[src/rtl/gaussian_filter_pipe_if.sv]
// Valid/ready bundle carrying a KxK pixel window in and one filtered pixel out.
// The master side is the surrounding environment; the filter connects as slave.
interface gaussian_filter_pipe_if #(
    parameter int DATA_WIDTH  = 8,
    parameter int KERNEL_SIZE = 3
);
    localparam int INPUT_WIDTH = DATA_WIDTH * KERNEL_SIZE * KERNEL_SIZE;

    logic                   in_valid;
    logic                   in_ready;
    logic [INPUT_WIDTH-1:0] kernel;
    logic                   mode;
    logic                   out_valid;
    logic                   out_ready;
    logic [DATA_WIDTH-1:0]  data_out;

    modport master (
        output in_valid,
        output kernel,
        output mode,
        output out_ready,
        input  in_ready,
        input  out_valid,
        input  data_out
    );

    modport slave (
        input  in_valid,
        input  kernel,
        input  mode,
        input  out_ready,
        output in_ready,
        output out_valid,
        output data_out
    );
endinterface

[src/rtl/gaussian_filter_pipe.sv]
// Three-stage separable binomial (Gaussian) smoother with per-beat bypass and
// full valid/ready backpressure: S1 row sums, S2 column sum, S3 rounding.
module gaussian_filter_pipe #(
    parameter int  DATA_WIDTH  = 8,
    parameter int  KERNEL_SIZE = 3,
    localparam int INPUT_WIDTH = DATA_WIDTH * KERNEL_SIZE * KERNEL_SIZE,
    localparam int SHIFT       = 2 * (KERNEL_SIZE - 1),
    localparam int ACC_WIDTH   = DATA_WIDTH + SHIFT
) (
    input  logic                  clk,
    input  logic                  rst,
    gaussian_filter_pipe_if.slave bus
);

    localparam int ROW_WIDTH = DATA_WIDTH + KERNEL_SIZE - 1;
    localparam int CENTRE    = (KERNEL_SIZE / 2) * KERNEL_SIZE + (KERNEL_SIZE / 2);
    localparam logic [ACC_WIDTH-1:0] ROUND_BIAS =
        {{(ACC_WIDTH - 1){1'b0}}, 1'b1} << (SHIFT - 1);

    if ((KERNEL_SIZE != 3) && (KERNEL_SIZE != 5)) begin : g_bad_kernel
        $error("gaussian_filter_pipe: KERNEL_SIZE must be 3 or 5");
    end

    // Five tap slots regardless of K so the shared adder tree never indexes out of range.
    typedef logic [4:0][ACC_WIDTH-1:0] taps_t;

    // Binomial weighted sum built from shifts and adds only (1-2-1 or 1-4-6-4-1).
    function automatic logic [ACC_WIDTH-1:0] binom_sum(input taps_t taps);
        logic [ACC_WIDTH-1:0] sum;
        if (KERNEL_SIZE == 5) begin
            sum = taps[0] + (taps[1] << 3'd2) + (taps[2] << 3'd2) + (taps[2] << 3'd1)
                + (taps[3] << 3'd2) + taps[4];
        end else begin
            sum = taps[0] + (taps[1] << 3'd1) + taps[2];
        end
        return sum;
    endfunction

    logic                                  s1_valid_r;
    logic [KERNEL_SIZE-1:0][ROW_WIDTH-1:0] s1_row_r;
    logic                                  s1_mode_r;
    logic [DATA_WIDTH-1:0]                 s1_centre_r;

    logic                                  s2_valid_r;
    logic [ACC_WIDTH-1:0]                  s2_acc_r;
    logic                                  s2_mode_r;
    logic [DATA_WIDTH-1:0]                 s2_centre_r;

    logic                                  s3_valid_r;
    logic [DATA_WIDTH-1:0]                 s3_data_r;

    logic                                  ready1_s;
    logic                                  ready2_s;
    logic                                  ready3_s;

    taps_t                                 h_taps_s;
    logic [ACC_WIDTH-1:0]                  h_sum_s;
    logic [KERNEL_SIZE-1:0][ROW_WIDTH-1:0] row_sum_s;
    taps_t                                 v_taps_s;
    logic [ACC_WIDTH-1:0]                  col_sum_s;
    logic [ACC_WIDTH-1:0]                  rounded_s;
    logic [DATA_WIDTH-1:0]                 result_s;

    // Backward ready chain: a stage can load when empty or when its contents advance.
    always_comb begin
        ready3_s = !s3_valid_r || bus.out_ready;
        ready2_s = !s2_valid_r || ready3_s;
        ready1_s = !s1_valid_r || ready2_s;
    end

    // Horizontal pass: one binomial sum per window row.
    always_comb begin
        h_taps_s  = '0;
        h_sum_s   = '0;
        row_sum_s = '0;
        for (int r = 0; r < KERNEL_SIZE; r++) begin
            h_taps_s = '0;
            for (int c = 0; c < KERNEL_SIZE; c++) begin
                h_taps_s[c] = ACC_WIDTH'(bus.kernel[(r * KERNEL_SIZE + c) * DATA_WIDTH +: DATA_WIDTH]);
            end
            h_sum_s      = binom_sum(h_taps_s);
            row_sum_s[r] = h_sum_s[ROW_WIDTH-1:0];
        end
    end

    // Vertical pass over the registered row sums.
    always_comb begin
        v_taps_s = '0;
        for (int r = 0; r < KERNEL_SIZE; r++) begin
            v_taps_s[r] = ACC_WIDTH'(s1_row_r[r]);
        end
        col_sum_s = binom_sum(v_taps_s);
    end

    // Round half up; the weights sum to 2^SHIFT so the result always fits DATA_WIDTH.
    always_comb begin
        rounded_s = s2_acc_r + ROUND_BIAS;
        if (s2_mode_r) begin
            result_s = s2_centre_r;
        end else begin
            result_s = rounded_s[SHIFT +: DATA_WIDTH];
        end
    end

    // Stage 1: capture row sums, mode and centre pixel of an accepted window.
    always_ff @(posedge clk or posedge rst) begin
        if (rst) begin
            s1_valid_r  <= 1'b0;
            s1_row_r    <= '0;
            s1_mode_r   <= 1'b0;
            s1_centre_r <= '0;
        end else if (ready1_s) begin
            s1_valid_r <= bus.in_valid;
            if (bus.in_valid) begin
                s1_row_r    <= row_sum_s;
                s1_mode_r   <= bus.mode;
                s1_centre_r <= bus.kernel[CENTRE * DATA_WIDTH +: DATA_WIDTH];
            end
        end
    end

    // Stage 2: column sum plus the side-band carried alongside it.
    always_ff @(posedge clk or posedge rst) begin
        if (rst) begin
            s2_valid_r  <= 1'b0;
            s2_acc_r    <= '0;
            s2_mode_r   <= 1'b0;
            s2_centre_r <= '0;
        end else if (ready2_s) begin
            s2_valid_r <= s1_valid_r;
            if (s1_valid_r) begin
                s2_acc_r    <= col_sum_s;
                s2_mode_r   <= s1_mode_r;
                s2_centre_r <= s1_centre_r;
            end
        end
    end

    // Stage 3: output register; holds its pixel while downstream stalls.
    always_ff @(posedge clk or posedge rst) begin
        if (rst) begin
            s3_valid_r <= 1'b0;
            s3_data_r  <= '0;
        end else if (ready3_s) begin
            s3_valid_r <= s2_valid_r;
            if (s2_valid_r) begin
                s3_data_r <= result_s;
            end
        end
    end

    assign bus.in_ready  = ready1_s;
    assign bus.out_valid = s3_valid_r;
    assign bus.data_out  = s3_data_r;

endmodule

[src/flat_wrapper.sv]
// flat-port wrapper written by rule: the top's interface ports become plain ports
module gaussian_filter_pipe_flat 
#(
    parameter int  DATA_WIDTH  = 8,
    parameter int  KERNEL_SIZE = 3,
    localparam int INPUT_WIDTH = DATA_WIDTH * KERNEL_SIZE * KERNEL_SIZE,
    localparam int SHIFT       = 2 * (KERNEL_SIZE - 1),
    localparam int ACC_WIDTH   = DATA_WIDTH + SHIFT
)
  (clk, rst, bus_in_valid, bus_kernel, bus_mode, bus_out_ready, bus_in_ready, bus_out_valid, bus_data_out);
  gaussian_filter_pipe_if #(.DATA_WIDTH(DATA_WIDTH), .KERNEL_SIZE(KERNEL_SIZE)) bus_i ();
  input  logic clk;
  input  logic rst;
  input wire logic [$bits(bus_i.in_valid)-1:0] bus_in_valid;
  input wire logic [$bits(bus_i.kernel)-1:0] bus_kernel;
  input wire logic [$bits(bus_i.mode)-1:0] bus_mode;
  input wire logic [$bits(bus_i.out_ready)-1:0] bus_out_ready;
  output wire logic [$bits(bus_i.in_ready)-1:0] bus_in_ready;
  output wire logic [$bits(bus_i.out_valid)-1:0] bus_out_valid;
  output wire logic [$bits(bus_i.data_out)-1:0] bus_data_out;
  assign bus_i.in_valid = bus_in_valid;
  assign bus_i.kernel = bus_kernel;
  assign bus_i.mode = bus_mode;
  assign bus_i.out_ready = bus_out_ready;
  assign bus_in_ready = bus_i.in_ready;
  assign bus_out_valid = bus_i.out_valid;
  assign bus_data_out = bus_i.data_out;
  gaussian_filter_pipe #(.DATA_WIDTH(DATA_WIDTH), .KERNEL_SIZE(KERNEL_SIZE)) u_core (.clk(clk), .rst(rst), .bus(bus_i));
endmodule
[config.mk]
export PLATFORM = ihp-sg13g2
export DESIGN_NAME = gaussian_filter_pipe_flat
export DESIGN_NICKNAME = d
export VERILOG_FILES = /design/src/rtl/gaussian_filter_pipe_if.sv /design/src/rtl/gaussian_filter_pipe.sv /design/src/flat_wrapper.sv
export SDC_FILE = /design/constraint.sdc
export NUM_CORES = 1
export LEC_CHECK = 0
export ABC_AREA = 1
export CAP_MARGIN = 40
export CORE_MARGIN = 20
export CORE_UTILIZATION = 37
export DETAILED_ROUTE_END_ITERATION = 8
export DONT_BUFFER_PORTS = 1
export HOLD_SLACK_MARGIN = 0.05
export SYNTH_ARGS = -nofsm -noshare
export SYNTH_HDL_FRONTEND = slang
export SYNTH_SLANG_ARGS = --single-unit
[constraint.sdc]
create_clock -name clk -period 4.4 [get_ports clk]
set_clock_uncertainty 0.05 [all_clocks]
set_input_delay 0.66 -clock clk [delete_from_list [all_inputs] [get_ports clk]]
set_output_delay 0.66 -clock clk [all_outputs]
set_load 0.02 [all_outputs]
==> impl_results.md, run 1 <==
* Initial Util at 38.0%
* Syn nets at approximately 680
* Max-cap violations at 0
* IO Port Bufs at 0
* Via count at roughly 3600
* Root Buffer: buf_8
* Multi-input logic area at ~4600 um^2
* CP Depth at 10
* Avg Synthesized Cell Area at between 10 and 15 um^2
* Gate Count Post-Synth at 604
* Relative slew slack at between 90% and 100%
* Global placer's final weighted congestion at 0.557
* Slowest cell delay on critical path at between 200 and 300 ps
* Total clock sinks at 68
* Die X at 191 um
* Worst Path Max Fanout at 8
* CP Class: input port to flop
* CTS resizes at 0
* Worst endpoint required time at 4520 ps
* Slew @ Worst Pin at between 200 and 250 ps
* Clk Latency, worst-skew pair at around 300 ps
* Final instance area at 9360 um^2
* Crit path DAT at between 2000 and 2500 ps
* Die height at 191 um
* Distinct cell type count after synthesis at 22
* Clock-pin slew on the worst setup and hold paths at 30 ps
* Post-layout min period at approximately 2000 ps
* Fin. Hold Viols at 0
* Highest routed metal layer: Metal4
* Post-CTS Hold Buffers at 0
* # setup viols final at 0
* TritonRoute pass-1 iters at 4
* Worst setup SP type: input port
* Yosys warns at 1
* Post-CTS setup buffers at 0
* Pwr Density at roughly 310 nW/um^2
* Pre-CTS setup slack at approximately 2100 ps
* Most frequent cell on the critical path: buf_1
* Period utilization at about 46%
* Slowest cell on crit path: nand2_1
* RSZ-0062 raised after global routing: false
* Largest net degree at the start of global routing at 17
* WP buf/inv at 5
* Post-route DRC at 0
* Die area at between 30000 and 40000 um^2
* Critical path, cell by cell: nor3_1, nand2_1, nand2_1, inv_1, buf_1, buf_1, buf_1, buf_1, nor2_1, a21oi_1
* Drt total wl at between 10000 and 15000 um
* Dominant cell type by area after synthesis: dfrbpq_1
* First-pass GRT wire length at around 23000 um
* Gr usage total at 5.53%
* Core area at between 20000 and 25000 um^2
* I/O pins at a little under 90
* Reg area at approximately 3300 um^2
* Avg Vias per Cell at between 5 and 6
* Post-Route Setup TNS at 0 ps
* Sequential-to-total area share from yosys stat at between 30 and 40%
* Max rail drop VDD at about 3.7 mV
* Tap Cells at 0
* Run status: finished with violations
* Layout cell share with drive strength beyond 1 at 9.12%
* CP top delay family: buffers and inverters
* Worst setup EP type: flop
* Register-to-Register Path Depth at 11
* Wire per inst at between 20 and 25 um
* Max-fanout violation count at 1
* Wl on Metal2 at roughly 8000 um
* Fill cell total of the finished layout at approximately 1400
* Worst hold path class: flop to flop
* Area grow syn2layout at 10.8%
* Pwr Total at 2.91 mW
* Share of the synthesized area in the top cell type at 39.5%
* Yosys reg bits at 68
* # diodes at 0
* DR iter-0 viols at around 120
* WL Metal3 at ~6000 um
* Final worst setup slack at 2380 ps
* Post-route ant nets at 0
* Vias in the first global route at 3795
* Top cells by area, synth: dfrbpq_1, xnor2_1, xor2_1
* Slew Viols, Final at 0
* Clock buffer depth at 2
* Leakage at between 800 and 900 nW
* Failing checks: fanout limit
* DP Wirelength at 11900 um
* CTS tree: built
* Num rows at 39
* Grt ovf at 0
* Clock buffer count from CTS at 17
* Initial antenna violation count at 0
* Cell Area, Synth at approximately 8400 um^2
* Worst hold stages at 2
* Placed cell area at roughly 8500 um^2
* Fmax at just under 0.5 GHz
* Metal4 wire len at around 110 um
* H-tree depth at 4
* NumNets Final at ~700
-- power breakdown --
part           switching, mW  total, mW  internal [mW]
Combinational          0.497      0.914          0.417
Sequential             0.112       1.22           1.11
Clock                  0.221      0.773          0.551
Total                  0.830       2.91           2.08
-- worst register-to-register path, stage by stage (launching register included) --
cell,delay [ps]
dfrbpq_1,250
inv_1,80
nor3_1,180
nand2_1,250
nand2_1,190
inv_1,140
buf_1,160
buf_1,130
buf_1,130
buf_1,160
nor2_1,100
a21oi_1,60
-- cell families (layout without fill, tap and decap cells) --
kind of cell | after synthesis | after routing | share of synthesized area (%)
buffers and inverters | 81 | 124 | 5.54
flip-flops | 68 | 68 | 39.5
multiplexers | 7 | 7 | 1.50
AO/OA/AOI/OAI | 101 | 101 | 11.6
AND/OR/NAND/NOR | 239 | 239 | 23.4
XOR/XNOR | 108 | 108 | 18.6
-- cells in the mapped netlist --
cell	n
nand2_1	101
dfrbpq_1	68
inv_1	67
xnor2_1	56
a21oi_1	53
xor2_1	52
nor2_1	47
nand2_2	40
o21ai_1	27
nand3_1	15
and2_1	13
buf_1	12
nand2b_1	12
a21o_1	11
a22oi_1	9
mux2_1	7
or2_1	6
nor2b_1	4
a21oi_2	1
buf_2	1
inv_2	1
nor3_1	1
-- metal layers --
| layer | GRT usage, % | up-vias |
|---|---|---|
| Metal4 | 0 | 0 |
| Metal1 | - | 2023 |
| Metal3 | 8.40 | 32 |
| Metal2 | 14.4 | 1538 |
| Metal5 | 0 | - |
-- area by class of cell --
class | instances | area share [%]
Multi-Input combinational cell | 455 | 49.6
Clock inverter | 12 | 0.698
Timing Repair Buffer | 27 | 2.09
Inverter | 68 | 3.97
Clock buffer | 17 | 8.01
Sequential cell | 68 | 35.6
-- cells in the final DEF (no fill, tap or decap), drive strengths merged --
master,count
buf,44
nand2b,12
dfrbpq,68
nor3,1
a22oi,9
a21o,11
and2,13
nor2,47
o21ai,27
a21oi,54
nor2b,4
xnor2,56
mux2,7
or2,6
nand3,15
xor2,52
nand2,141
inv,80
-- sequential cells by signal (all words and copies together), names as in the netlist --
register              flops
u_core.s1_row_r          30
u_core.s1_centre_r        8
u_core.s2_mode_r          1
u_core.bus.out_valid      1
u_core.s2_valid_r         1
u_core.s2_centre_r        8
u_core.s1_mode_r          1
u_core.bus.data_out       8
u_core.s1_valid_r         1
u_core.s2_acc_r           9
-- per-stage QoR --
step                cells  utilization, %  hold slack (ps)
floorplan             604               -              218
global placement      618            38.5              228
detailed placement    618            38.5              233
CTS                   647            42.1              241
global route          647            42.1              265
finish                647            42.1              241
-- path summary, 6_finish.rpt --
kind / start / to / slack, ps
min reg2reg: u_core.s1_centre_r[2]$_DFFE_PP0P_ / u_core.s1_centre_r[2]$_DFFE_PP0P_ / 240
min: u_core.s1_centre_r[2]$_DFFE_PP0P_ / u_core.s1_centre_r[2]$_DFFE_PP0P_ / 240
max in group asynchronous: rst / u_core.s1_row_r[19]$_DFFE_PP0P_ / 3000
max reg2reg: u_core.bus.out_valid$_DFFE_PP0P_ / u_core.s1_row_r[21]$_DFFE_PP0P_ / 2400
min in group asynchronous: rst / u_core.bus.data_out[4]$_DFFE_PP0P_ / 560
max: bus_out_ready / u_core.s1_row_r[21]$_DFFE_PP0P_ / 2380
Note: power is estimated with default switching activity, not from simulation.
==> run 2, diff against run 1 <==
==> constraint.sdc (replaced) <==
create_clock -name clk -period 1.8 [get_ports clk]
set_clock_uncertainty 0.05 [all_clocks]
set_input_delay 0.27 -clock clk [delete_from_list [all_inputs] [get_ports clk]]
set_output_delay 0.27 -clock clk [all_outputs]
set_load 0.02 [all_outputs]
==> run 2 against run 1 <==
Against the previous run: the run still ends with fanout limit unresolved; combinational power up 150%; global-route usage about the same; flip-flop and latch count is the same; clock power increased by 140%; setup slack worse by 2200 ps; critical endpoint is now u_core.s2_acc_r[11]$_DFFE_PP0P_; largest cell class unchanged.
==> impl_results.md, run 2 (synthesis gave the netlist of run 1 again) <==
* Run status: finished with violations
* Failing checks: fanout limit
* Vias in the first global route at 3874 (+2.1%)
* Most common cell after layout, fill and taps aside: nand2_1
* Initial antenna violation count at 0 (unchanged)
* Most frequent cell on the critical path: nand2_2
* Placed Cells at 624 (+0.97%)
* Max rail drop VDD at 10.5 mV (+180%)
* CTS resizes at 0 (unchanged)
* Clk Latency, worst-skew pair at 290 ps (about the same)
* Worst setup SP type: flop
* Die height at 191 um (unchanged)
* NumNets Final at 726 (+1.7%)
* Max-cap violations at 0 (unchanged)
* Post-layout min period at ~1600 ps
* Gr usage total at 5.55% (+0.027 points)
* Fmax at between 0.6 and 0.7 GHz
* Most flop-heavy register: u_core.s1_row_r
* WL Metal3 at 6420 um (+6.5%)
* Core area at 22200 um^2 (unchanged)
* Clock-pin slew on the worst setup and hold paths at 30 ps (about the same)
* Slowest cell on crit path: dfrbpq_1
* IO Port Bufs at 0 (unchanged)
* Grt ovf at 0 (unchanged)
* # setup viols final at 0 (unchanged)
* Highest routed metal layer: Metal4
* Worst setup EP type: flop
* Metal4 wire len at 151 um (+42%)
* Slew Viols, Final at 0 (unchanged)
* Worst Path Max Fanout at 3 (-5)
* Tap Cells at 0 (unchanged)
* Layout cell share with drive strength beyond 1 at 9.71% (+0.59 points)
* Die X at 191 um (unchanged)
* Initial Util at 38.0% (unchanged)
* Wire per inst at 21.7 um (-0.89%)
* Post-CTS Hold Buffers at 5 (+5)
* Relative slew slack at 85.5% (-4.8 points)
* Root Buffer: buf_8
* Multi-input logic area at 4640 um^2 (unchanged)
* I/O pins at 87 (unchanged)
* Reg area at 3330 um^2 (unchanged)
* Pwr Density at 748 nW/um^2 (+140%)
* Post-Route Setup TNS at 0 ps (unchanged)
* Wl on Metal2 at 7720 um (-3.8%)
* Drt total wl at 14300 um (+0.95%)
* # diodes at 0 (unchanged)
* Die area at 36500 um^2 (unchanged)
* Global placer's final weighted congestion at 0.555 (-0.25%)
* Post-route DRC at 0 (unchanged)
* Post-route ant nets at 0 (unchanged)
* Clock buffer depth at 2 (unchanged)
* Fill cell total of the finished layout at 1384 (-0.072%)
* CP Class: flop to flop
* Slowest cell delay on critical path at 200 ps (-50 ps)
* Max-fanout violation count at 1 (unchanged)
* Top flop regs: u_core.s1_row_r (30), u_core.s2_acc_r (9)
* Total clock sinks at 68 (unchanged)
* Crit path DAT at 1710 ps (-430 ps)
* DR iter-0 viols at 114 (-6.6%)
* Worst hold path class: input port to flop
* Period utilization at 87.6%
* Max FFs per register at 30 (unchanged)
* Via count at 3657 (+1.8%)
* Num rows at 39 (unchanged)
* H-tree depth at 4 (unchanged)
* RSZ-0062 raised after global routing: false
* Leakage at 847 nW (-0.97%)
* First-pass GRT wire length at 23300 um (+1.3%)
* Largest net degree at the start of global routing at 17 (unchanged)
* Avg Vias per Cell at 5.55 (about the same)
* Post-CTS setup buffers at 0 (unchanged)
* DP Wirelength at 11700 um (-1.6%)
* CTS tree: built
* Commonest non-fill, non-tap cells in the layout: nand2_1, inv_1, dfrbpq_1
* Fin. Hold Viols at 0 (unchanged)
* Non-filler cells, final at 659 (+1.9%)
* Slew @ Worst Pin at 363 ps (+120 ps)
* Critical path, cell by cell: inv_1, nand2_1, nand2_1, nand2_1, nand2_2, or2_1, nand2_2, nand2_1, nand2_2, nand2_2, nand2_2, nand2_2, nand3_1, nand3_1, nand2_2, nand2_2, nand2_1, nand2_2, nand3_1, nand2_1, nand2_1
* Worst endpoint required time at 1930 ps (-2590 ps)
* TritonRoute pass-1 iters at 4 (unchanged)
* Area grow syn2layout at 12.8%
* Clock buffer count from CTS at 17 (unchanged)
## run 2: cell types whose count changed in the layout (fill, tap and decap cells not counted)
cell / before / now
buf_1: 27 / 28
buf_2: 0 / 4
buf_8: 1 / 2
dlygate4sd3_1: 0 / 6
## run 2: final timing paths
kind / startpoint / to / slack, ps / depth (start not counted)
hold reg to reg: u_core.s1_centre_r[3]$_DFFE_PP0P_ / u_core.s1_centre_r[3]$_DFFE_PP0P_ / 240 / 2
max in group asynchronous: rst / u_core.s1_row_r[23]$_DFFE_PP0P_ / 950 / 3
min in group asynchronous: rst / u_core.s1_row_r[4]$_DFFE_PP0P_ / 280 / 1
setup reg to reg: u_core.s1_row_r[2]$_DFFE_PP0P_ / u_core.s2_acc_r[11]$_DFFE_PP0P_ / 220 / 21
setup / recovery: u_core.s1_row_r[2]$_DFFE_PP0P_ / u_core.s2_acc_r[11]$_DFFE_PP0P_ / 220 / 21
hold / removal: bus_mode / u_core.s1_mode_r$_DFFE_PP0P_ / 60 / 1
## run 2: final cells by class
type	instances	area share (%)
multi-input combinational	455	48.8
sequential	68	35.0
clock buffer	17	7.87
inverter	68	3.91
timing repair buffer	39	3.79
clock inverter	12	0.686
## run 2: power by group
part           internal [mW]  switching, mW
combinational           1.04           1.21
clock                   1.35          0.538
sequential              2.71          0.278
## run 2: per-layer routing
metal	vias up	global-route usage (%)
Metal4	0	0.111
Metal5	-	0
Metal1	2047	-
Metal2	1582	13.3
Metal3	28	9.27
## run 2: metrics by stage
step / setup slack [ps] / hold WS [ps] / cell area [um^2] / total power, mW / utilization [%]
5_1_grt: 31.3 / 59.3 / 9520 / 7.59 / 42.9
3_5_place_dp: 140 / 234 / 8610 / 5.25 / 38.8
2_1_floorplan: 84.5 / 218 / 8440 / 4.85 / -
3_3_place_gp: 151 / 228 / 8610 / 5.19 / 38.8
4_1_cts: 194 / 51.8 / 9510 / 7.18 / 42.8
6_report: 224 / 61.6 / 9520 / 7.12 / 42.9
## run 2: worst max-delay path, delay by kind of cell, from the launching register on
| family | cells | cell delay, ps |
|---|---|---|
| simple gates | 20 | 1190 |
| buf+inv | 1 | 40 |
| flops | 1 | 200 |
==> run 3, diff against run 2 <==
--- a/config.mk
+++ b/config.mk
@@ -11,7 +11,7 @@
 export CORE_UTILIZATION = 37
 export DETAILED_ROUTE_END_ITERATION = 8
 export DONT_BUFFER_PORTS = 1
-export HOLD_SLACK_MARGIN = 0.05
+export HOLD_SLACK_MARGIN = 0.06
 export SYNTH_ARGS = -nofsm -noshare
 export SYNTH_HDL_FRONTEND = slang
 export SYNTH_SLANG_ARGS = --single-unit
==> constraint.sdc (replaced) <==
create_clock -name clk -period 1.8 [get_ports clk]
set_clock_uncertainty 0.05 [all_clocks]
set_input_delay 0.09 -clock clk [delete_from_list [all_inputs] [get_ports clk]]
set_output_delay 0.09 -clock clk [all_outputs]
set_load 0.02 [all_outputs]
==> run 3 against run 2 <==
Against the previous run: the run still ends with fanout limit unresolved; clock-buffer cell count did not move; total power rose by 0.74%; via count rose by 3.3%; sequential share of layout area fell by 1.2 points; die area did not move; highest routed layer unchanged; setup slack got worse by 9.8 ps; critical path type unchanged; non-clock buffer count rose by 22; final cell count rose by 3.3%.
==> impl_results.md, run 3 (synthesis gave the netlist of run 1 again) <==
* Run status: finished with violations
* Failing checks: fanout limit
* Top flop regs: u_core.s1_row_r (30), u_core.s2_acc_r (9)
* Slowest cell on crit path: dfrbpq_1
* Metal4 usage at 0% (-0.11 points)
* Seq pwr share at 41.7% (-0.2 points)
* Total clock sinks at 68 (unchanged)
* Non-filler cells, final at 681 (+3.3%)
* Post-layout min period at 1590 ps (+9.76 ps)
* Clock buffer count from CTS at 17 (unchanged)
* Root Buffer: buf_8
* Pre-CTS setup slack at 225 ps (+84.7 ps)
* Area grow syn2layout at 16.8%
* Post-Route Setup TNS at 0 ps (unchanged)
* # setup viols final at 0 (unchanged)
* Max FFs per register at 30 (unchanged)
* Slew Viols, Final at 0 (unchanged)
* Slowest cell delay on critical path at 200 ps (about the same)
* Wire per inst at 22.3 um (+2.6%)
* Most frequent cell on the critical path: nand2_2
* Pwr Density at 728 nW/um^2 (-2.7%)
* Internal power at 5.12 mW (+0.57%)
* CTS resizes at 0 (unchanged)
* Most common cell after layout, fill and taps aside: nand2_1
* TritonRoute pass-1 iters at 4 (unchanged)
* Gr usage total at 5.83% (+0.27 points)
* Busiest grt layer: Metal2
* Fin. Hold Viols at 0 (unchanged)
* Largest net degree at the start of global routing at 17 (unchanged)
* P_sw at 2.05 mW (+1.2%)
* Worst setup SP type: flop
* Final worst setup slack at 214 ps (-9.76 ps)
* Relative slew slack at 85.0% (-0.51 points)
* Post-route ant nets at 0 (unchanged)
* Core area at 22200 um^2 (unchanged)
* Fmax at 0.631 GHz (-0.62%)
* Worst setup EP type: flop
* Worst endpoint required time at 1910 ps (-20 ps)
* H-tree depth at 4 (unchanged)
* Combinational share of power at 32.0% (+0.4 points)
* Die height at 191 um (unchanged)
* Most flop-heavy register: u_core.s1_row_r
* Clock-pin slew on the worst setup and hold paths at 30 ps (about the same)
* Commonest non-fill, non-tap cells in the layout: nand2_1, inv_1, dfrbpq_1
* Avg Vias per Cell at 5.54 (about the same)
* Grt ovf at 0 (unchanged)
* Die area at 36500 um^2 (unchanged)
* Placed Cells at 624 (unchanged)
* DR iter-0 viols at 178 (+56%)
* Via count at 3776 (+3.3%)
* Metal2 usage at 15.0% (+1.7 points)
* CP Class: flop to flop
* Fill cell total of the finished layout at 1370 (-1.0%)
* Drt total wl at 15200 um (+6.0%)
* IO Port Bufs at 0 (unchanged)
* Vias in the first global route at 3953 (+2.0%)
* Initial antenna violation count at 0 (unchanged)
* DP Wirelength at 12300 um (+5.4%)
* Net Sw Frac at 28.6% (+0.12 points)
* Max-cap violations at 0 (unchanged)
* Max rail drop VDD at 24.7 mV (+140%)
* GR Metal3 Demand/Resource at 9.04% (-0.23 points)
* Leakage at 831 nW (-1.9%)
* Crit path DAT at 1700 ps (about the same)
* Max-fanout violation count at 1 (unchanged)
* # diodes at 0 (unchanged)
* Post-route DRC at 0 (unchanged)
* Num rows at 39 (unchanged)
* Tap Cells at 0 (unchanged)
* First-pass GRT wire length at 24100 um (+3.2%)
* Global placer's final weighted congestion at 0.559 (+0.61%)
* Die X at 191 um (unchanged)
* Period utilization at 88.1% (+0.54 points)
* Clock buffer depth at 2 (unchanged)
* Initial Util at 38.0% (unchanged)
* Worst hold path class: input port to flop
* Critical path, cell by cell: inv_1, nand2_1, a21oi_1, or2_1, nand2_2, nand2_1, nand2_2, nand2_2, nand2_2, nand2_2, nand3_1, nand3_1, nand2_2, nand2_2, nand2_1, nand2_2, nand3_1, o21ai_1
* NumNets Final at 748 (+3.0%)
* Clk Latency, worst-skew pair at 300 ps (about the same)
* Layout cell share with drive strength beyond 1 at 8.81% (-0.90 points)
* CTS tree: built
* RSZ-0062 raised after global routing: false
* Clock power share at 26.3% (-0.2 points)
* Post-CTS setup buffers at 0 (unchanged)
* I/O pins at 87 (unchanged)
* Worst Path Max Fanout at 3 (unchanged)
* Slew @ Worst Pin at 376 ps (+12.8 ps)
-- run 3: cell types whose count changed in the layout (fill, tap and decap cells not counted) --
cell / change
buf_8: -1
buf_1: +4
buf_2: -3
dlygate4sd3_1: +22
-- run 3: final cells by class --
type | instances | area, um^2 | share of cell area (%)
multi-input combinational | 455 | 4640 | 47.1
sequential | 68 | 3330 | 33.8
clock buffer | 17 | 749 | 7.60
timing repair buffer | 61 | 699 | 7.08
inverter | 68 | 372 | 3.77
clock inverter | 12 | 65.3 | 0.662
-- run 3: power by group through the flow --
stage / Clock (mW) / Combinational [mW] / Sequential (mW)
floorplan: 0 / 1.92 / 2.93
global placement: 0 / 2.17 / 3.00
detailed placement: 0 / 2.24 / 3.02
CTS: 1.92 / 2.30 / 3.01
global route: 1.98 / 2.57 / 3.05
finish: 1.89 / 2.30 / 2.99
-- run 3: through the flow --
| stage | instance area (um^2) | total power [mW] | util [%] | hold slack (ps) |
|---|---|---|---|---|
| 6_report | 9860 | 7.17 | 44.4 | 65.7 |
| 5_1_grt | 9860 | 7.60 | 44.4 | 82.9 |
| 4_1_cts | 9860 | 7.23 | 44.4 | 61.2 |
| 3_5_place_dp | 8590 | 5.25 | 38.7 | 128 |
| 3_3_place_gp | 8590 | 5.17 | 38.7 | 127 |
| 2_1_floorplan | 8440 | 4.85 | - | 122 |
-- run 3: worst paths after layout --
kind                                                   start                            endpoint  slack [ps]  depth (start not counted)
max reg2reg                   u_core.s1_row_r[1]$_DFFE_PP0P_      u_core.s2_acc_r[9]$_DFFE_PP0P_         210                         18
max                           u_core.s1_row_r[1]$_DFFE_PP0P_      u_core.s2_acc_r[9]$_DFFE_PP0P_         210                         18
min                                           bus_kernel[71]     u_core.s1_row_r[29]$_DFFE_PP0P_          70                          4
max in group asynchronous                                rst     u_core.s1_row_r[21]$_DFFE_PP0P_         760                          4
min reg2reg                u_core.s1_centre_r[7]$_DFFE_PP0P_   u_core.s2_centre_r[7]$_DFFE_PP0P_         240                          2
min in group asynchronous                                rst  u_core.bus.data_out[2]$_DFFE_PP0P_         420                          2
-- run 3: layer usage --
layer	share of wire, %	vias to the layer above	routed length [um]
Metal1	-	2095	-
Metal2	55	1638	8400
Metal3	43	43	6520
Metal4	1.6	0	236
Metal5	0	-	0
-- run 3: what timing repair did --
item | 4_1_cts | 5_1_grt
hold endpoints to repair | 29 | 0
endpoints found under the setup margin | 0 | 0
hold buffers | 28 | 0
-- run 3: critical path, delay by kind of cell, from the launching register on --
family / cells / cell delay (ps)
buffers and inverters: 1 / 40
flip-flops: 1 / 200
AO/OA/AOI/OAI: 2 / 200
AND/OR/NAND/NOR: 15 / 950
